===== config.mk =====
export PLATFORM = asap7
export DESIGN_NAME = version_reporter
export DESIGN_NICKNAME = d
export VERILOG_FILES = /design/src/rtl/version_reporter.sv
export SDC_FILE = /design/constraint.sdc
export NUM_CORES = 1
export LEC_CHECK = 0
export BUFFER_PORTS_ARGS = -buffer_cell BUFx2_ASAP7_75t_R
export CORE_UTILIZATION = 60
export CORNER = TC
export DETAILED_ROUTE_END_ITERATION = 6
export GPL_TIMING_DRIVEN = 0
export PLACE_DENSITY = 0.92
export SYNTH_ARGS = -nofsm -noshare
export SYNTH_HDL_FRONTEND = slang
export SYNTH_SLANG_ARGS = --single-unit

===== constraint.sdc =====
# times in ps, capacitances in fF
create_clock -name clk -period 330 [get_ports clk]
set_input_delay 99 -clock clk [delete_from_list [all_inputs] [get_ports clk]]
set_output_delay 99 -clock clk [all_outputs]
set_load 0.5 [all_outputs]

===== src/rtl/version_reporter.sv =====
// Build-version reporter: streams a 13-byte version/timestamp frame over a
// valid/ready byte interface on request or on a free-running auto-report timer.

package version_pkg;
  localparam logic [7:0]  C_VERSION_MAJOR  = 8'h01;
  localparam logic [7:0]  C_VERSION_MINOR  = 8'h00;
  localparam logic [7:0]  C_VERSION_PATCH  = 8'h00;
  localparam logic [7:0]  C_VERSION_BUILD  = 8'h2A;
  localparam logic [15:0] C_VERSION_YEAR   = 16'h2024;
  localparam logic [7:0]  C_VERSION_MONTH  = 8'h06;
  localparam logic [7:0]  C_VERSION_DAY    = 8'h15;
  localparam logic [7:0]  C_VERSION_HOUR   = 8'h12;
  localparam logic [7:0]  C_VERSION_MINUTE = 8'h30;
  localparam logic [7:0]  C_VERSION_SECOND = 8'h00;
endpackage

// Handshake: a byte moves on a rising edge where out_valid=1 and out_ready=1;
// while out_valid=1 and out_ready=0, out_data and out_valid hold their values.
module version_reporter
  import version_pkg::*;
#(
  parameter logic [31:0] AUTO_PERIOD = 32'd0,
  parameter logic [7:0]  SYNC_BYTE   = 8'hA5,
  parameter logic [7:0]  VER_MAJOR   = C_VERSION_MAJOR,
  parameter logic [7:0]  VER_MINOR   = C_VERSION_MINOR,
  parameter logic [7:0]  VER_PATCH   = C_VERSION_PATCH,
  parameter logic [7:0]  VER_BUILD   = C_VERSION_BUILD,
  parameter logic [15:0] VER_YEAR    = C_VERSION_YEAR,
  parameter logic [7:0]  VER_MONTH   = C_VERSION_MONTH,
  parameter logic [7:0]  VER_DAY     = C_VERSION_DAY,
  parameter logic [7:0]  VER_HOUR    = C_VERSION_HOUR,
  parameter logic [7:0]  VER_MINUTE  = C_VERSION_MINUTE,
  parameter logic [7:0]  VER_SECOND  = C_VERSION_SECOND
) (
  input  logic       clk,
  input  logic       rst,
  input  logic       req,
  output logic [7:0] out_data,
  output logic       out_valid,
  input  logic       out_ready,
  output logic       busy,
  output logic       frame_done
);

  typedef enum logic {IDLE, SEND} state_t;

  localparam logic [3:0] LAST_IDX = 4'd12;
  localparam logic [7:0] CHECKSUM = VER_MAJOR ^ VER_MINOR ^ VER_PATCH ^ VER_BUILD ^
                                    VER_YEAR[15:8] ^ VER_YEAR[7:0] ^ VER_MONTH ^
                                    VER_DAY ^ VER_HOUR ^ VER_MINUTE ^ VER_SECOND;

  state_t      state;
  logic [3:0]  idx;
  logic        pending;
  logic [31:0] auto_cnt;
  logic        auto_wrap;
  logic        start_req;
  logic        accept;

  function automatic logic [7:0] frame_byte(input logic [3:0] i);
    case (i)
      4'd0:    frame_byte = SYNC_BYTE;
      4'd1:    frame_byte = VER_MAJOR;
      4'd2:    frame_byte = VER_MINOR;
      4'd3:    frame_byte = VER_PATCH;
      4'd4:    frame_byte = VER_BUILD;
      4'd5:    frame_byte = VER_YEAR[15:8];
      4'd6:    frame_byte = VER_YEAR[7:0];
      4'd7:    frame_byte = VER_MONTH;
      4'd8:    frame_byte = VER_DAY;
      4'd9:    frame_byte = VER_HOUR;
      4'd10:   frame_byte = VER_MINUTE;
      4'd11:   frame_byte = VER_SECOND;
      4'd12:   frame_byte = CHECKSUM;
      default: frame_byte = 8'h00;
    endcase
  endfunction

  // The wrap flag is registered so the frame starts one cycle after the wrap.
  always_ff @(posedge clk or posedge rst) begin
    if (rst) begin
      auto_cnt  <= '0;
      auto_wrap <= 1'b0;
    end else if (AUTO_PERIOD != 32'd0) begin
      auto_wrap <= (auto_cnt == AUTO_PERIOD - 32'd1);
      auto_cnt  <= (auto_cnt == AUTO_PERIOD - 32'd1) ? 32'd0 : auto_cnt + 32'd1;
    end
  end

  assign start_req = req | auto_wrap;
  assign accept    = out_valid & out_ready;

  always_ff @(posedge clk or posedge rst) begin
    if (rst) begin
      state      <= IDLE;
      idx        <= '0;
      pending    <= 1'b0;
      out_data   <= '0;
      out_valid  <= 1'b0;
      busy       <= 1'b0;
      frame_done <= 1'b0;
    end else begin
      frame_done <= 1'b0;
      case (state)
        IDLE: begin
          if (start_req) begin
            state     <= SEND;
            busy      <= 1'b1;
            idx       <= '0;
            out_valid <= 1'b1;
            out_data  <= frame_byte(4'd0);
          end
        end
        SEND: begin
          if (accept && idx == LAST_IDX) begin
            frame_done <= 1'b1;
            idx        <= '0;
            pending    <= 1'b0;
            // A request seen during this frame (or right now) chains the next
            // frame with no idle gap.
            if (pending || start_req) begin
              out_data <= frame_byte(4'd0);
            end else begin
              state     <= IDLE;
              busy      <= 1'b0;
              out_valid <= 1'b0;
              out_data  <= '0;
            end
          end else if (accept) begin
            idx      <= idx + 4'd1;
            out_data <= frame_byte(idx + 4'd1);
            pending  <= pending | start_req;
          end else begin
            pending <= pending | start_req;
          end
        end
        default: state <= IDLE;
      endcase
    end
  end

endmodule


## Word level (Yosys, flattened, before mapping)

Memory sizes are Yosys's and may differ from the RTL's.
Cells that the tools add are included.

- Register bits: 16
- Memory bits (read-only): 112
- Output and inout bits: 11
- Memories kept: 1

Memories:

| memory | depth | width | rd ports | clocked after memory_dff | wr ports | line | RTL |
|---|---|---|---|---|---|---|---|
| (name not given) | 16 | 7 | 1 | 0 | 0 | 61 | `case (i)` |

- Add/sub/neg operators: 1
- Eq/ne operators: 5
- Mux-type cells: 20
- Bitwise logic cells: 3
- Reductions and logical operators: 4

Operators by type and width:

| kind | count |
|---|---|
| $mux W8 | 4 |
| $pmux W8 S2 | 1 |
| $mux W4 | 3 |
| $mux W1 | 9 |
| $pmux W4 S2 | 1 |
| $add A4 B1 Y4 const B | 1 |
| $eq A4 B4 Y1 const B | 1 |
| $ne A2 B2 Y1 const B | 2 |
| $pmux W1 S2 | 2 |
| $ne A3 B1 Y1 const B | 1 |
| $reduce_and A3 Y1 | 1 |
| $ne A2 B1 Y1 const B | 1 |
| $reduce_and A2 Y1 | 1 |
| $and A1 B1 Y1 | 1 |
| $logic_and A1 B1 Y1 | 1 |
| $logic_or A1 B1 Y1 | 1 |
| $not A1 Y1 | 1 |
| $or A1 B1 Y1 | 1 |

## Depth between registers and ports, before layout

An unclocked memory read counts as a cell.

- Depth in word-level cells: 5
- Mapped depth: 6
- Depth with buffers taken out: 4

## Worst setup path before layout

Ideal clock, no wire load.

- Path kind: input to register
- Start point: input port out_ready
- End point: register out_data[5]
- Library setup time: 27.6 ps
- Arrival: 214.3 ps
- Slack: 88.1 ps
- Stages on the path: 5
- Buffers on the path: 1
- Path through: INVx1 > OR5x1 > BUFx6f > AND5x1 > AOI211x1

- Word-level cells in the longest chain between the ends: 4
- Elaborated cells on any way between the ends: 6

RTL lines:

| element | line | RTL |
|---|---|---|
| from (decl) | 40 | `input logic out_ready,` |
| $and A1 B1 Y1 (*) | 91 | `assign accept = out_valid & out_ready;` |
| $logic_and A1 B1 Y1 | 115 | `if (accept && idx == LAST_IDX) begin` |
| $mux W8 or $ne A3 B1 Y1 (tied branches) | -- |  |
| $pmux W8 S2 or $reduce_and A2 Y1 (tied branches) | -- |  |
| to (signal assigned) | 111 | `out_data <= frame_byte(4'd0);` |
| to (signal assigned) | 122 | `out_data <= frame_byte(4'd0);` |
| to (signal assigned) | 131 | `out_data <= frame_byte(idx + 4'd1);` |
| to (decl) | 38 | `output logic [7:0] out_data,` |

Mark *: on every way between the ends. The rest lies on a longest branch, timed or not.
A chain may end at the register's enable or synchronous reset.

==> flow_summary.yaml <==
cts:
  numCtsBuffers: 3
  cts_buffer_depth: 2
  htree_levels: 1
  postCtsSetupBuffers: 0
  clock-root-buffer: "BUFx2"
  path_clk_slew_ps: 26
  cts.sinks: 15
  hold_buffers: 0
  post_cts_resized: 0
  clock_latency_ps: 43
  cts_tree: "built"
hold_path:
  hold_depth: 1
  hp-class: "flip-flop to flip-flop"
pwr:
  seqPwrFrac_pct: 46.7
  p_clk_share_pct: 28.5
  vdd_drop_max_uv: 2260
  power.total_mw: 0.102
  powerDensity_nw_per_um2: 6410
  p_sw_mw: 0.0325
  p_int_mw: 0.0692
  p_leak_nw: 13.3
  combPwrFrac_pct: 24.8
  switching_share_pct: 32.0
sta:
  hold_slack_ps: 56.9
  min_period_ps: 280
  hold_viol: 0
  final-max-slew-violation-count: 0
  fmax_mhz: 3570
  final.setup.tns_ps: 0
  setup_ws_ps: 50.2
  worstMarginPinSlew_ps: 127
  rsz0062_at_grt: "no"
  clock_skew_ps: 3.64
  max_slew_margin_pct: 60.4
  finalSetupViolCount: 0
  fin_crit_sh_pct: 84.8
cells_and_area:
  stdcell_count: 160
  area_delta_synth_final_pct: 21.3
  antenna_cells: 0
  drive_gt1_share_pct: 33.6
  fin_area_um2: 15.8
  postLayoutCoreUtil_pct: 79.9
  fin_nets: 133
route:
  wl_per_cell_um: 1.34
  via_per_inst: 5.99
  firstDrtPassIters: 2
  routed-via-count: 958
  drcViolationCount: 0
  drt_iter0_drc: 22
  drt-total-wl_um: 214
  antenna_left: 0
global_route:
  overflow: 0
  grt_pass1_vias: 899
  grt_use_total_pct: 6.60
  grt_pass1_wl_um: 371
  grt_max_degree: 16
worst_setup_path:
  crit_fanout: 5
  crit_arrival_ps: 181
  crit_required_ps: 231
  crit_type: "flip-flop to primary output"
  start_kind: "flip-flop"
  reg2regPathDepth: 5
  critPathCaptureType: "primary output"
  r2r_setup_slack_ps: 93
logic_synthesis:
  yosys_warnings: 1
  syn_area_um2: 13.1
  netlist.area_leader.share_pct: 43.5
  async_flop_share_pct: 100
  postSynthRegisterBits: 15
  synth_area_per_cell_um2: 0.135
  synth_top_area_cell: "DFFASRHQNx1"
  synth_cell_types: 29
  synth_flop_cell: "DFFASRHQNx1"
  ys_seq_area_share_pct: 43.5
  synthTopCellsByArea: "DFFASRHQNx1, INVx1, AND3x1, AO21x1, OR3x1"
  synthCells: 97
placed_design:
  placed_area_um2: 15.6
  portBuffers: 13
  pre_cts_ws_ps: 63.8
  place_hpwl_um: 163
  gp_congestion: 0.481
  place_inst: 156
run_status:
  status: "complete, no violations"
floorplan:
  die_y_um: 6.67
  die_w_um: 6.67
  ios: 15
  core_area_um2: 19.8
  rows: 16
  die_area_um2: 44.4
  initial_core_util_pct: 65.9
job:
  drv_cap: 0
==> logic make-up (layout without fill, tap and decap cells) <==
kind of cell	count (synthesis)	in the layout	share of synthesized area [%]
other	2	16	0.670
XOR/XNOR	2	2	2.46
flip-flops	15	15	43.5
AO/OA/AOI/OAI	21	21	18.9
buffers and inverters	27	44	12.8
AND/OR/NAND/NOR	30	30	21.7
==> cells in the final DEF, fill, tap and decap left out, drive strengths merged, types with 4 or more instances in the layout <==
master / netlist / routed
AND3: 7 / 7
AO21: 7 / 7
BUF: 9 / 26
DFFASRHQN: 15 / 15
INV: 18 / 18
NAND2: 4 / 4
OA21: 4 / 4
OR2: 4 / 4
OR3: 6 / 6
TIEHI: 1 / 15
==> layer usage <==
layer / vias to the layer above / track usage [%] / wire length [um]
M1: 361 / - / -
M2: 513 / 14.1 / 73
M3: 68 / 13.2 / 106
M4: 16 / 2.62 / 25
M5: 0 / 2.49 / 9
M6: 0 / 0 / 0
M7: - / 0 / 0
==> power groups by stage <==
stage	registers (mW)	logic, mW	clock network (mW)
after CTS	0.0475	0.0252	0.0293
after global routing	0.0477	0.0268	0.0312
after detailed placement	0.0488	0.0251	0
after floorplan	0.0484	0.0196	0
after global placement	0.0486	0.0248	0
final	0.0475	0.0253	0.0289
==> final timing paths <==
path / to / start
worst max-delay path: out_valid / busy$_DFFE_PP0P_
worst min-delay path: out_data[2]$_DFFE_PP0P_ / out_data[2]$_DFFE_PP0P_
worst max register to register: out_data[3]$_DFFE_PP0P_ / state$_DFF_PP0_
worst min register to register: out_data[2]$_DFFE_PP0P_ / out_data[2]$_DFFE_PP0P_
min in group asynchronous: out_data[1]$_DFFE_PP0P_ / rst
max in group asynchronous: out_data[7]$_DFFE_PP0P_ / rst
==> cell usage after synthesis, drive strengths merged, types with 2 or more instances <==
master     number
INV            18
NOR2            2
OA21            4
AND3            7
OR3             6
AND2            3
AO21            7
AOI22           3
OR2             4
DFFASRHQN      15
BUF             9
AO32            2
NAND2           4
==> final cells by class <==
cell class | count | area [um^2]
Tap cell | 32 | 0.933
Timing Repair Buffer | 13 | 0.948
Clock buffer | 4 | 0.292
Inverter | 18 | 0.787
Multi-Input combinational cell | 53 | 5.61
Fill cell | 92 | 3.98
Sequential cell | 15 | 5.69
Tie cell | 16 | 0.700
Buffer | 9 | 0.889
==> worst max-delay path, stage by stage (launching register included) <==
cell and delay (ps):
DFFASRHQNx1 70, INVx1 27, BUFx2 24, BUFx2 16
==> sequential cells by signal, indices dropped and copies added (netlist names) <==
name / flops
idx: 4
frame_done: 1
state: 1
out_data: 7
busy: 1
pending: 1
(Power assumes the default switching activity.)
